[src/rtl/hazard_unit.sv]
// Hazard unit: combinational EX forwarding selects and load-use stall/flush, plus registered event counters.
// Controls are zero-latency and never wait on anything; counters update one edge after the event.
module hazard_unit #(
    parameter int WIDTH = 32
) (
    input  logic             clk,
    input  logic             reset,
    input  logic             RegWriteW,
    input  logic             RegWriteM,
    input  logic             MemtoRegE,
    input  logic             Match_1E_M,
    input  logic             Match_1E_W,
    input  logic             Match_2E_M,
    input  logic             Match_2E_W,
    input  logic             Match_12D_E,
    output logic [1:0]       ForwardAE,
    output logic [1:0]       ForwardBE,
    output logic             LDRstall,
    output logic             StallF,
    output logic             StallD,
    output logic             FlushE,
    output logic [WIDTH-1:0] StallCount,
    output logic [WIDTH-1:0] FwdCount
);

    logic fwd_active;

    // Memory stage is checked first so the newest in-flight value wins.
    always_comb begin
        ForwardAE = 2'b00;
        if (Match_1E_M && RegWriteM)
            ForwardAE = 2'b10;
        else if (Match_1E_W && RegWriteW)
            ForwardAE = 2'b01;
    end

    always_comb begin
        ForwardBE = 2'b00;
        if (Match_2E_M && RegWriteM)
            ForwardBE = 2'b10;
        else if (Match_2E_W && RegWriteW)
            ForwardBE = 2'b01;
    end

    assign fwd_active = (ForwardAE != 2'b00) || (ForwardBE != 2'b00);

    // The flush drops MemtoRegE next cycle, so the stall self-terminates without local state.
    assign LDRstall = Match_12D_E & MemtoRegE;
    assign StallF   = LDRstall;
    assign StallD   = LDRstall;
    assign FlushE   = LDRstall;

    always_ff @(posedge clk) begin
        if (reset) begin
            StallCount <= '0;
            FwdCount   <= '0;
        end else begin
            StallCount <= StallCount + WIDTH'(LDRstall);
            FwdCount   <= FwdCount + WIDTH'(fwd_active);
        end
    end

endmodule

[config.mk]
export PLATFORM = asap7
export DESIGN_NAME = hazard_unit
export DESIGN_NICKNAME = d
export VERILOG_FILES = /design/src/rtl/hazard_unit.sv
export SDC_FILE = /design/constraint.sdc
export NUM_CORES = 1
export LEC_CHECK = 0
export BUFFER_PORTS_ARGS = -buffer_cell BUFx2_ASAP7_75t_R
export CAP_MARGIN = 20
export CORE_UTILIZATION = 50
export CORNER = TC
export CTS_BUF_LIST = BUFx16f_ASAP7_75t_R
export DETAILED_ROUTE_END_ITERATION = 8
export PLACE_DENSITY = 0.87
export REMOVE_ABC_BUFFERS = 1
export SYNTH_ARGS = -nofsm -noshare
export SYNTH_HDL_FRONTEND = slang
export SYNTH_SLANG_ARGS = --single-unit
[constraint.sdc]
# times in ps, capacitances in fF
create_clock -name clk -period 280 [get_ports clk]
set_input_delay 0 -clock clk [delete_from_list [all_inputs] [get_ports clk]]
set_output_delay 0 -clock clk [all_outputs]
set_load 5 [all_outputs]
# Yosys cells after proc, flatten, opt, wreduce, memory -nomap -nowiden
# Cells that the tools add are included.
[totals]
input_bits = 10
output_inout_bits = 72
wordCells = 16
regBits = 64
[classes]
n_bitwise = 1
add_sub_neg = 2
muxes = 4
n_reduce_logical = 7
[op_table]
columns = ["op", "n"]
rows = [
  ["adder 32 x 1 -> 32 bit", 2],
  ["logical AND 1 bit", 4],
  ["2-to-1 mux 2 bit", 2],
  ["nonzero test 2 bit", 2],
  ["2-to-1 mux 1 bit", 2],
  ["AND 1 bit", 1],
  ["logical OR 1 bit", 1],
]

# Longest topological paths before layout
# Gate-level depths: netlist of the first run.
[logic_depth]
depth_word = 6
mapped_depth = 7
depth_no_buf = 5

# Least setup slack after synthesis of the first run
# Ideal clock, no wire load.
[synth_path]
path_type = "register to register"
from = "reg FwdCount[3]"
to = "reg FwdCount[31]"
path_stages_with_launch = 6
required_ps = 259.8
setup_slack_ps = -38.6
setup_ps = 20.2
period_less_slack_ps = 318.6
t_arrival_ps = 298.4
path_buffers = 0
path_cell_list = "DFFHQNx1 > OR5x1 > OR4x2 > OR5x2 > OAI21x1 > AND3x2"
[synth_via]
elab_chain_cells = 1
[synth_lines]
columns = ["item", "line_no", "text"]
rows = [
  ["start, declared", "23", "output logic [WIDTH-1:0] FwdCount"],
  ["start signal, assigned", "59", "FwdCount <= FwdCount + WIDTH'(fwd_active);"],
  ["adder 32 x 1 -> 32 bit", "59", ""],
]
# No other way between the ends.
# A chain may end at the register's enable or synchronous reset.

# Final worst setup path of the first run
[layout_path]
from = "reg FwdCount[10]"
to = "reg FwdCount[31]"
# The elaborated chain is that of the path after synthesis.

==> run summary, run 1 <==
Between clock sinks in the finished design, the worst skew comes to 3.59 ps. The number of primary I/O pins came out at 82. The HPWL reported at the end of detailed placement came out at 814 um. The clock latency of the later-clocked register in the worst-skew pair came out at 46 ps. The number of filler cells placed in the layout came out at 484. In this run the static leakage power is 73.0 nW.

In the final layout, the multi-input gates occupy 26.5 um^2. In this run the tool buffered the top-level ports with 81 buffer cells. After the first detailed-routing iteration, the DRC count stood at 87. The path category of the worst min-delay check is in -> reg.

After clock tree synthesis, the clock-pin slew on the worst setup and hold paths is 10 ps. The final weighted congestion in routability-driven placement came out at 0.559. The gate family responsible for the most delay along the worst path is simple AND/OR/NAND/NOR gates. The flow ran to the end, but the final reports show violations. The net count of the finished layout is 537. The synthesized area per cell came out at 0.126 um^2. The number of clock buffers added by TritonCTS is 9. For this run, the leading register cell type out of synthesis is DFFHQNx1_ASAP7_75t_R.

The number of warnings printed during yosys synthesis is 1. In the finished design, the share of the clock period the worst path needs comes to 1.02. Across the whole layout, storage elements account for 18.7 um^2. The floorplan step set the die width to 11.9 um. The critical path's largest stage delay came out at 69 ps. The total wirelength of the detailed-routed design came out at 1070 um.

The via count of the first global-routing pass came out at 3855. The cell count of the worst reg-to-reg path came out at 5. The endpoint of the worst hold-timing path is StallCount[29]$_SDFF_PP0_.

Counting flops and latches in the post-synthesis netlist gives 64. The final core area utilization is 0.673. The total global routing track utilization is 0.0960.

The number of vias per cell is 6.61. The first-pass detailed-route iteration total is 4. The relative area change from synthesis to final layout is 31.3%. In the routed design, unresolved DRC markers number 0. The worst register-to-register path ends at FwdCount[31]$_SDFF_PP0_. For the pin with the worst max-slew slack, the measured transition is 109 ps. The largest driver fanout on the critical path came out at 5. The critical path required time came out at 313 ps.

The number of sinks handled by clock tree synthesis came out at 64. The first global-routing pass estimated 1730 um of wire. The placeable core region came out at 96.1 um^2. The power per unit of standard cell area came out at 10200 mW/mm^2.

The number of failing hold endpoints at the final stage was 0. The post-detailed-route count of antenna-violating nets came out at 0. The worst slew slack as a fraction of its limit is 0.659. The number of cells produced by synthesis is 392. STA classifies the critical path endpoint as a flop. The chip height is 11.9 um. TritonCTS built the clock tree. VDD sags by at most 4.16 mV. The cell count of the worst hold path is 4. CTS placed an instance of BUFx16f_ASAP7_75t_R at the clock tree root. The total number of vias is 3985. Traced cell by cell, the critical path runs through OR5x1, OR4x2, OR5x2, OAI21x1, AND3x2. The portion of the post-synthesis area used by sequential elements came out at 0.379. The setup slack after layout is -6.20 ps. The checks that failed: setup timing. The maximum level of the CTS H-tree came out at 3.

The worst setup path is of the reg -> reg kind. The count of antenna diodes in the layout came out at 0. In this run the most critical hold path is launched from reset.

For this design, the slowest cell found on the critical path is OR5x2_ASAP7_75t_R. OpenSTA, run right after detailed placement, puts the worst setup slack at -6.67 ps. The worst endpoint data arrival time is 320 ps. The average routed wire per standard cell came out at 1.77 um. In this run, distinct cell masters in the synthesized netlist total 23. The kind of start point of the critical path is a flop. Setup repair after global routing could not meet its margin everywhere.

The remaining global-route overflow came out at 0. The maximum root-to-sink buffer count is 2. In the final layout, the share of cells above drive strength 1 is 0.480. The post-layout minimum cycle time came out at 286 ps.

The summed instance area of the synthesized netlist came out at 49.2 um^2. Setup violations remaining at the end of the flow were counted as 8. The final count of pins violating max slew is 0. The critical path contains buffers and inverters numbering 0 combined. In the synthesized netlist the async set-or-reset flop fraction comes to 0. The pin count of the biggest net entering global routing is 32.

For this configuration, the core starts out at a cell density of 0.513. The die area came out at 142 um^2. The reg2reg setup slack came out at -6 ps. The critical register-to-register path startpoint is FwdCount[10]$_SDFF_PP0_.

The number of max-cap violations came out at 0. The maximum operating frequency is 3490 MHz. The row count is 36.
## repair_timing
item / in CTS / in global routing
pin swaps: 4 / 3
setup endpoints to repair: 10 / 13
setup buffers: 2 / 4
hold buffers: 2 / 0
gates resized for setup: 1 / 2
hold endpoints to repair: 4 / 0
## synthesized netlist by cell type (2+ instances only)
cell type	count	area, um^2
INVx1_ASAP7_75t_R	66	2.89
BUFx2_ASAP7_75t_R	16	1.17
OR2x2_ASAP7_75t_R	10	0.875
OAI21x1_ASAP7_75t_R	21	2.45
AND3x2_ASAP7_75t_R	2	0.204
AO21x1_ASAP7_75t_R	3	0.262
OR5x1_ASAP7_75t_R	16	1.87
AND3x1_ASAP7_75t_R	17	1.49
NOR2x1_ASAP7_75t_R	5	0.437
OR4x1_ASAP7_75t_R	33	3.37
AOI21x1_ASAP7_75t_R	3	0.350
DFFHQNx1_ASAP7_75t_R	64	18.7
XNOR2x2_ASAP7_75t_R	38	6.09
AND2x2_ASAP7_75t_R	42	3.67
NAND2x1_ASAP7_75t_R	8	0.700
AO211x2_ASAP7_75t_R	2	0.467
OR3x1_ASAP7_75t_R	40	3.50
## worst reg2reg max path, stage delays in order (launching register included)
cell	delay (ps)
DFFHQNx1_ASAP7_75t_R	53
OR5x1_ASAP7_75t_R	55
OR4x2_ASAP7_75t_R	50
OR5x2_ASAP7_75t_R	70
OAI21x1_ASAP7_75t_R	18
AND3x2_ASAP7_75t_R	29
## per-layer routing
metal  wire (um)  track usage  share of wire  vias to the layer above
M1             -            -              -                     1575
M2           395        0.204           0.37                     2091
M3           501        0.187           0.47                      262
M4           110       0.0333           0.10                       57
M5            60       0.0461          0.056                        0
M6             0            0              0                        0
M7             0            0              0                        -
## sequential cells by signal (all words and copies together), names as in the netlist
register,count
FwdCount,32
StallCount,32
## report_power, final
part | switching (mW) | internal [mW] | total (mW)
Sequential | 0.00138 | 0.277 | 0.279
Combinational | 0.0203 | 0.0134 | 0.0337
Clock | 0.119 | 0.225 | 0.344
## cell type report
cell class                      count  share of cell area
Timing Repair Buffer              141               0.174
Sequential cell                    64               0.289
Clock buffer                        9              0.0447
Tap cell                           72              0.0325
Clock inverter                      6             0.00541
Inverter                           66              0.0449
Multi-Input combinational cell    245               0.409
## placed cells by master (no fill, tap or decap), types with 2 or more instances in the layout
| master | instances |
|---|---|
| AND2x2_ASAP7_75t_R | 42 |
| AND3x1_ASAP7_75t_R | 17 |
| AND3x2_ASAP7_75t_R | 2 |
| AO211x2_ASAP7_75t_R | 2 |
| AO21x1_ASAP7_75t_R | 3 |
| AOI21x1_ASAP7_75t_R | 3 |
| BUFx16f_ASAP7_75t_R | 9 |
| BUFx2_ASAP7_75t_R | 83 |
| BUFx3_ASAP7_75t_R | 55 |
| BUFx6f_ASAP7_75t_R | 2 |
| DFFHQNx1_ASAP7_75t_R | 64 |
| INVx1_ASAP7_75t_R | 66 |
| INVx2_ASAP7_75t_R | 5 |
| NAND2x1_ASAP7_75t_R | 8 |
| NOR2x1_ASAP7_75t_R | 5 |
| OAI21x1_ASAP7_75t_R | 21 |
| OR2x2_ASAP7_75t_R | 10 |
| OR3x1_ASAP7_75t_R | 38 |
| OR3x2_ASAP7_75t_R | 2 |
| OR4x1_ASAP7_75t_R | 33 |
| OR5x1_ASAP7_75t_R | 16 |
| XNOR2x2_ASAP7_75t_R | 38 |
## through the flow
stage	setup TNS [ps]	hold WS, ps	std cells	power [mW]	area, um^2
CTS	-17.6	6.74	600	0.660	64.3
global route	-61.8	8.80	603	0.671	64.6
global placement	-3.94	25.9	581	0.317	60.8
finish	-37.0	7.50	603	0.657	64.6
detailed placement	-36.0	26.2	581	0.318	60.8
floorplan	-398	-5.29	375	0.306	48.0
## how the worst max path moves through the flow
stage                                  from                      end  slack, ps  cells after the start
floorplan            FwdCount[3]$_SDFF_PP0_  FwdCount[31]$_SDFF_PP0_        -40                      5
global placement    FwdCount[14]$_SDFF_PP0_  FwdCount[31]$_SDFF_PP0_         -3                      5
detailed placement   FwdCount[5]$_SDFF_PP0_  FwdCount[31]$_SDFF_PP0_         -7                      5
CTS                 FwdCount[14]$_SDFF_PP0_  FwdCount[19]$_SDFF_PP0_         -3                      6
global route         FwdCount[6]$_SDFF_PP0_  FwdCount[27]$_SDFF_PP0_        -10                      5
finish              FwdCount[10]$_SDFF_PP0_  FwdCount[31]$_SDFF_PP0_         -6                      5
## cells by family (layout without fill, tap and decap cells)
family / Yosys count / in the layout / share of synthesized area
xor+xnor: 39 / 39 / 0.127
flops: 64 / 64 / 0.379
compound gates: 30 / 30 / 0.0740
buf+inv: 83 / 222 / 0.0841
simple gates: 176 / 176 / 0.336
Power figures use the tool's default switching activity.
==> inputs of run 2 (changes only) <==
--- a/config.mk
+++ b/config.mk
@@ -11,6 +11,7 @@
 export CORNER = TC
 export CTS_BUF_LIST = BUFx16f_ASAP7_75t_R
 export DETAILED_ROUTE_END_ITERATION = 8
+export MAX_ROUTING_LAYER = M5
 export PLACE_DENSITY = 0.87
 export REMOVE_ABC_BUFFERS = 1
 export SYNTH_ARGS = -nofsm -noshare
==> run 2 against run 1 <==
Against the previous run: flip-flop and latch count unchanged; non-clock buffer count up 2; critical path type unchanged; combinational power about the same; critical path depth unchanged; global-route usage up 2.6 points; count of clock-buffer cells in the layout unchanged; first-iteration DRC count up 18%; hold slack better by 1.4 ps; sequential power about the same; via count down 1.2%; the flow still finishes with violations (setup timing).
==> run summary, run 2 (same netlist as run 1, synthesis figures left out) <==
The reg2reg setup slack is -3 ps. The critical path required time is 312 ps. Setup repair after global routing could not meet its margin everywhere. The maximum level of the CTS H-tree is 3.

Leaving out fill and tap cells, the most frequent cell in the layout is BUFx2_ASAP7_75t_R. The ratio of cells with drive above 1 in the final layout came out at 0.481. The DRC marker count from the first detailed-route iteration is 103.

The global routing stage identified its most utilized layer as M2. The checks that failed: setup timing. The first-pass GRT wire length is 1700 um. The relative area change from synthesis to final layout is 31.5%. TritonCTS built the clock tree. The transition time at the pin with the least slew margin is 107 ps. The number of instances in the placed design is 581. Once detail routing completed, the nets flagged for antenna violations numbered 0. 82 I/O pins were placed. Summing all flip-flop and latch instances after layout gives 18.7 um^2. The clock transition at the register clock pins on the worst setup and hold paths after CTS is 10 ps.

The clock drives 64 sinks. For this run, the post-layout net count is 539. The die area is 142 um^2. The path category of the worst min-delay check is in -> reg. In the routed layout, each cell is associated on average with a via count of 6.52. The power per unit of standard cell area is 10100 mW/mm^2. The number of failing hold endpoints at the final stage came out at 0. The worst endpoint data arrival time came out at 314 ps.

The row count is 36. Clock tree synthesis inserted a total of 9 buffers. The largest registers in the layout are FwdCount (32), StallCount (32). The total area of multi-input combinational cells is 26.5 um^2.

The global-route M4 utilization came out at 0.0330. No sink is reached through more buffers than the 2 on the longest clock path. The initial cell density of the core came out at 0.513. From left edge to right edge, the die measures 11.9 um. The sum of internal, switching and leakage power came out at 653 uW.

In this run the tightest slew margin relative to its limit is 0.665. The share of the clock period used by the worst path after layout is 1.01. Across all setup checks in the final design, the least slack found is -2.89 ps.

In the global route stage, overall resource usage came out at 0.122. The global routing M2 resource utilization came out at 0.203. The total wirelength of the detailed-routed design is 1050 um. The final weighted congestion in routability-driven placement is 0.633. The average routed wire per standard cell came out at 1.74 um.

The M3 layer usage reported by global route came out at 0.178. The final count of pins violating max slew is 0. The run finished, with violations left. The non-filler instance count after layout came out at 604. The worst setup path is of the reg -> reg kind. The setup skew after layout is 3.49 ps. VDD sags by at most 5.13 mV.

The final setup violation count is 7. The HPWL reported at the end of detailed placement came out at 788 um. The count of antenna diodes in the layout came out at 0. The number of max-cap violations came out at 0.

The largest driver fanout on the critical path is 5. The pin count of the biggest net entering global routing is 32. For this run, the top clock speed supported by timing is 3530 MHz. STA classifies the critical path startpoint as a flop. The first detailed-routing pass took 4 iterations. Clock latency on the worst-skew pair, taken at its later pin, is 46 ps. The placeable core region came out at 96.1 um^2. The chip height is 11.9 um. The number of filler cells placed in the layout came out at 456. The total number of vias came out at 3936. The remaining global-route overflow is 0. Leaving out fill and tap cells, the most frequent cells in the layout are BUFx2_ASAP7_75t_R, INVx1_ASAP7_75t_R, DFFHQNx1_ASAP7_75t_R, BUFx3_ASAP7_75t_R, AND2x2_ASAP7_75t_R.

The worst path in the final design needs a cycle of 283 ps, including I/O delays and setup. The via count of the first global-routing pass was 3813. The type of element capturing the critical path is a flop. The root buffer cell chosen for the clock tree is BUFx16f_ASAP7_75t_R. The quantity of I/O buffers inserted on ports is 81. The number of design rule violations left after detail routing is 0. For this design the static power due to leakage is 73.5 nW.
run 2: worst paths after layout:
check                          from                   endpoint  cells after the start
min reg2reg  FwdCount[3]$_SDFF_PP0_     FwdCount[3]$_SDFF_PP0_                      2
max          FwdCount[5]$_SDFF_PP0_    FwdCount[31]$_SDFF_PP0_                      5
min                           reset  StallCount[27]$_SDFF_PP0_                      4
max reg2reg  FwdCount[5]$_SDFF_PP0_    FwdCount[31]$_SDFF_PP0_                      5
run 2: routing by layer:
layer / wire length (um) / share of wire
M3: 488 / 0.46
M6: 0 / 0
M4: 102 / 0.097
M7: 0 / 0
M5: 57 / 0.054
M2: 405 / 0.38
run 2: repair_timing:
item | CTS | global route
setup buffers | 0 | 7
gates resized for setup | 1 | 2
hold buffers | 2 | 0
endpoints found under the hold margin | 4 | 0
pin swaps | 2 | 7
endpoints found under the setup margin | 8 | 15
run 2: cell type report:
type,instances,share of cell area
Multi-Input combinational cell,245,0.409
Timing Repair Buffer,143,0.177
Clock inverter,5,0.00405
Inverter,66,0.0448
Tap cell,72,0.0324
Clock buffer,9,0.0446
Sequential cell,64,0.288
run 2: where the power goes:
group | internal [mW] | switching (mW) | total, mW
Combinational | 0.0134 | 0.0202 | 0.0336
Clock | 0.223 | 0.117 | 0.340
Sequential | 0.277 | 0.00142 | 0.279
Total | 0.514 | 0.139 | 0.653
run 2: worst max-delay path, cell delays in order (launching register included):
cell and delay [ps]:
DFFHQNx1_ASAP7_75t_R 51, OR5x1_ASAP7_75t_R 54, OR4x2_ASAP7_75t_R 48, OR5x2_ASAP7_75t_R 68, OAI21x1_ASAP7_75t_R 18, AND3x2_ASAP7_75t_R 29
run 2: stage by stage:
stage / instance area [um^2] / setup TNS [ps] / hold WS (ps) / setup slack [ps] / utilization
floorplan: 48.0 / -398 / -5.29 / -39.7 / -
global placement: 60.8 / -2.44 / 25.7 / -2.08 / 0.633
detailed placement: 60.8 / -30.9 / 27.1 / -5.16 / 0.633
CTS: 64.1 / -8.97 / 7.11 / -1.85 / 0.667
global route: 64.8 / -48.3 / 7.73 / -7.63 / 0.674
finish: 64.8 / -14.9 / 8.91 / -2.89 / 0.674
==> inputs of run 3 (changes only) <==
--- a/config.mk
+++ b/config.mk
@@ -17,3 +17,4 @@
 export SYNTH_ARGS = -nofsm -noshare
 export SYNTH_HDL_FRONTEND = slang
 export SYNTH_SLANG_ARGS = --single-unit
+export TNS_END_PERCENT = 30
==> constraint.sdc (replaced) <==
# times in ps, capacitances in fF
create_clock -name clk -period 240 [get_ports clk]
set_input_delay 12 -clock clk [delete_from_list [all_inputs] [get_ports clk]]
set_output_delay 12 -clock clk [all_outputs]
set_load 5 [all_outputs]
==> run 3 against run 2 <==
Against the previous run: non-clock buffer count up 28; first-iteration DRC count decreased by 21%; sequential share of layout area shrank 1.1 points; flip-flop and latch count stayed put; worst setup slack got worse by 40 ps; critical path type unchanged; power up 17%; final cell count is 4.6% higher; count of clock-buffer cells in the layout unchanged; hold slack worse by 1.8 ps; via count up 2.9%; the flow still finishes with violations (setup timing).
==> run summary, run 3 (same netlist as run 1, synthesis figures left out) <==
The total wirelength of the detailed-routed design came out at 1080 um. The power per unit of standard cell area is 11300 mW/mm^2. After detailed routing, the number of remaining DRC violations is 0. The clock latency of the later-clocked register in the worst-skew pair is 46 ps. The critical path's largest stage delay came out at 56 ps.

Counting the fill cells in the layout gives 465. Across the whole layout, storage elements account for 18.7 um^2. The initial cell density of the core is 0.513.

The flow ran to the end, but the final reports show violations. The cell count of the worst reg-to-reg path came out at 6. After detailed routing, the average wire length per cell comes to 1.71 um. The final setup violation count is 43. Among all stages on the critical path, the largest delay is contributed by OR5x1_ASAP7_75t_R.

The critical path required time came out at 272 ps. The maximum operating frequency is 3540 MHz. The quantity of I/O buffers inserted on ports came out at 81. The first-pass GRT wire length is 1790 um.

In the layout the commonest cells are BUFx3_ASAP7_75t_R, BUFx2_ASAP7_75t_R, INVx1_ASAP7_75t_R, DFFHQNx1_ASAP7_75t_R, AND2x2_ASAP7_75t_R. The number of vias per cell came out at 6.41. The number of failing hold endpoints at the final stage came out at 0. For the final database, setup skew stands at 3.41 ps. The worst endpoint data arrival time is 315 ps.

The setup slack after placement is -46.2 ps. The number of CTS-inserted buffers came out at 9. Setup repair after global routing could not meet its margin everywhere. The end of the worst register-to-register path is FwdCount[25]$_SDFF_PP0_. The total number of vias is 4051. Before antenna repair, the detailed router went through 4 iterations.

The largest driver fanout on the critical path is 6. The number of max-cap violations came out at 0. The leading cell type in the layout, fill and taps excluded is BUFx3_ASAP7_75t_R. The via count of the first global-routing pass is 3976.

The startpoint of the lowest-slack hold path is reset. The repair_antennas step left the layout with diodes totalling 0. Across all setup checks in the final design, the least slack found is -42.7 ps. For this run, the post-layout net count is 567. In this design, the largest share of critical-path delay is due to simple AND/OR/NAND/NOR gates. The HPWL reported at the end of detailed placement came out at 815 um. The critical path in this run is classified as reg -> reg.

The critical path goes through OR5x1, OR4x2, BUFx6f, OR4x1, XNOR2x2, AND2x2. The maximum root-to-sink buffer count came out at 2. Clock tree synthesis selected as its root buffer the cell BUFx16f_ASAP7_75t_R.

The clock transition at the register clock pins on the worst setup and hold paths after CTS came out at 11 ps. The final weighted congestion in routability-driven placement came out at 0.623. The share of the clock period used by the worst path after layout is 1.18.

The post-detailed-route count of antenna-violating nets came out at 0. The total area of multi-input combinational cells is 26.5 um^2. The relative area change from synthesis to final layout came out at 36.8%. The count of cell instances traversed by the critical path is 6. In this run the tightest slew margin relative to its limit is 0.829. In the final timing run, aggregate negative setup slack is -989 ps. The chip height is 11.9 um.

The clock net in this run drives a total of 64 sinks. The ratio of cells with drive above 1 in the final layout came out at 0.509. VDD sags by at most 5.93 mV. The number of instances in the placed design is 606.

The largest registers in the layout are FwdCount (32), StallCount (32). Across all register-to-register paths, the minimum setup slack is -43 ps. The DRC marker count from the first detailed-route iteration came out at 81.

The floorplan step defined a core boundary enclosing 96.1 um^2. The cell count of the worst hold path came out at 3. The post-layout minimum cycle time came out at 283 ps. The number of buffers and inverters on the critical path is 1. The maximum level of the CTS H-tree is 3. The path class of the tightest hold or removal check is in -> reg. Entering global routing, the biggest net connects 32 pins. The die area came out at 142 um^2. For this run, the share of the core covered by cells in the final layout is 0.701. The final reports fail on setup timing. The row count is 36. The total global routing track utilization is 0.128. The endpoint of the worst hold-timing path is StallCount[30]$_SDFF_PP0_.

The final count of pins violating max slew is 0. The die span in x is 11.9 um. The non-filler instance count after layout came out at 632.

The worst register-to-register path begins at FwdCount[14]$_SDFF_PP0_. TritonCTS built the clock tree. Pin placement for this block handled 82 I/O pins. The leakage power figure is 79.6 nW. Global routing finished with a remaining overflow of 0. The transition time at the pin with the least slew margin came out at 54.6 ps. The kind of start point of the critical path is a flop. The worst setup path is captured at a flop.
## run 3: changes by cell type in the layout (fill, tap and decap cells not counted)
cell                before  now
OR3x2_ASAP7_75t_R        2    4
INVx2_ASAP7_75t_R        4    3
BUFx2_ASAP7_75t_R       83   82
BUFx3_ASAP7_75t_R       57   84
OR3x1_ASAP7_75t_R       38   36
INVx1_ASAP7_75t_R       67   68
BUFx6f_ASAP7_75t_R       3    5
## run 3: timing repair
action,in CTS,in global routing
pin swaps,42,16
hold buffers,1,0
endpoints found under the hold margin,1,0
setup buffers,10,1
setup endpoints to repair,41,44
gates resized for setup,9,0
## run 3: routing by layer
layer,wire length (um),vias up,GRT usage
M7,0,-,-
M6,0,0,-
M5,52,0,0.0425
M4,114,53,0.0318
M3,504,265,0.195
M2,408,2098,0.210
M1,-,1635,-
## run 3: worst max-delay path by stage
stage               slack [ps]                    start                       to
floorplan                  -80   FwdCount[3]$_SDFF_PP0_  FwdCount[31]$_SDFF_PP0_
global route               -45  FwdCount[14]$_SDFF_PP0_  FwdCount[25]$_SDFF_PP0_
global placement           -43  FwdCount[14]$_SDFF_PP0_  FwdCount[31]$_SDFF_PP0_
detailed placement         -46   FwdCount[5]$_SDFF_PP0_  FwdCount[17]$_SDFF_PP0_
finish                     -43  FwdCount[14]$_SDFF_PP0_  FwdCount[25]$_SDFF_PP0_
CTS                        -41  FwdCount[10]$_SDFF_PP0_  FwdCount[25]$_SDFF_PP0_
## run 3: cell type report
cell class	instances	share of cell area
clock buffer	9	0.0429
clock inverter	5	0.00368
multi-input combinational	245	0.394
inverter	66	0.0431
tap	72	0.0312
sequential	64	0.277
timing repair buffer	171	0.209
## run 3: worst min-delay path, stage by stage
cell                 delay, ps
BUFx2_ASAP7_75t_R           13
BUFx2_ASAP7_75t_R           26
AOI21x1_ASAP7_75t_R         11
## run 3: where the power goes
| part | switching [mW] | internal (mW) | total, mW |
|---|---|---|---|
| sequential | 0.00143 | 0.324 | 0.325 |
| clock | 0.136 | 0.260 | 0.396 |
| combinational | 0.0242 | 0.0178 | 0.0421 |
## run 3: metrics by stage
stage	instance area, um^2	hold WS, ps	power, mW
6_report	67.4	7.10	0.763
5_1_grt	67.4	7.92	0.777
4_1_cts	67.3	6.28	0.766
3_5_place_dp	63.0	39.1	0.374
3_3_place_gp	63.0	38.2	0.373
2_1_floorplan	48.0	6.71	0.357
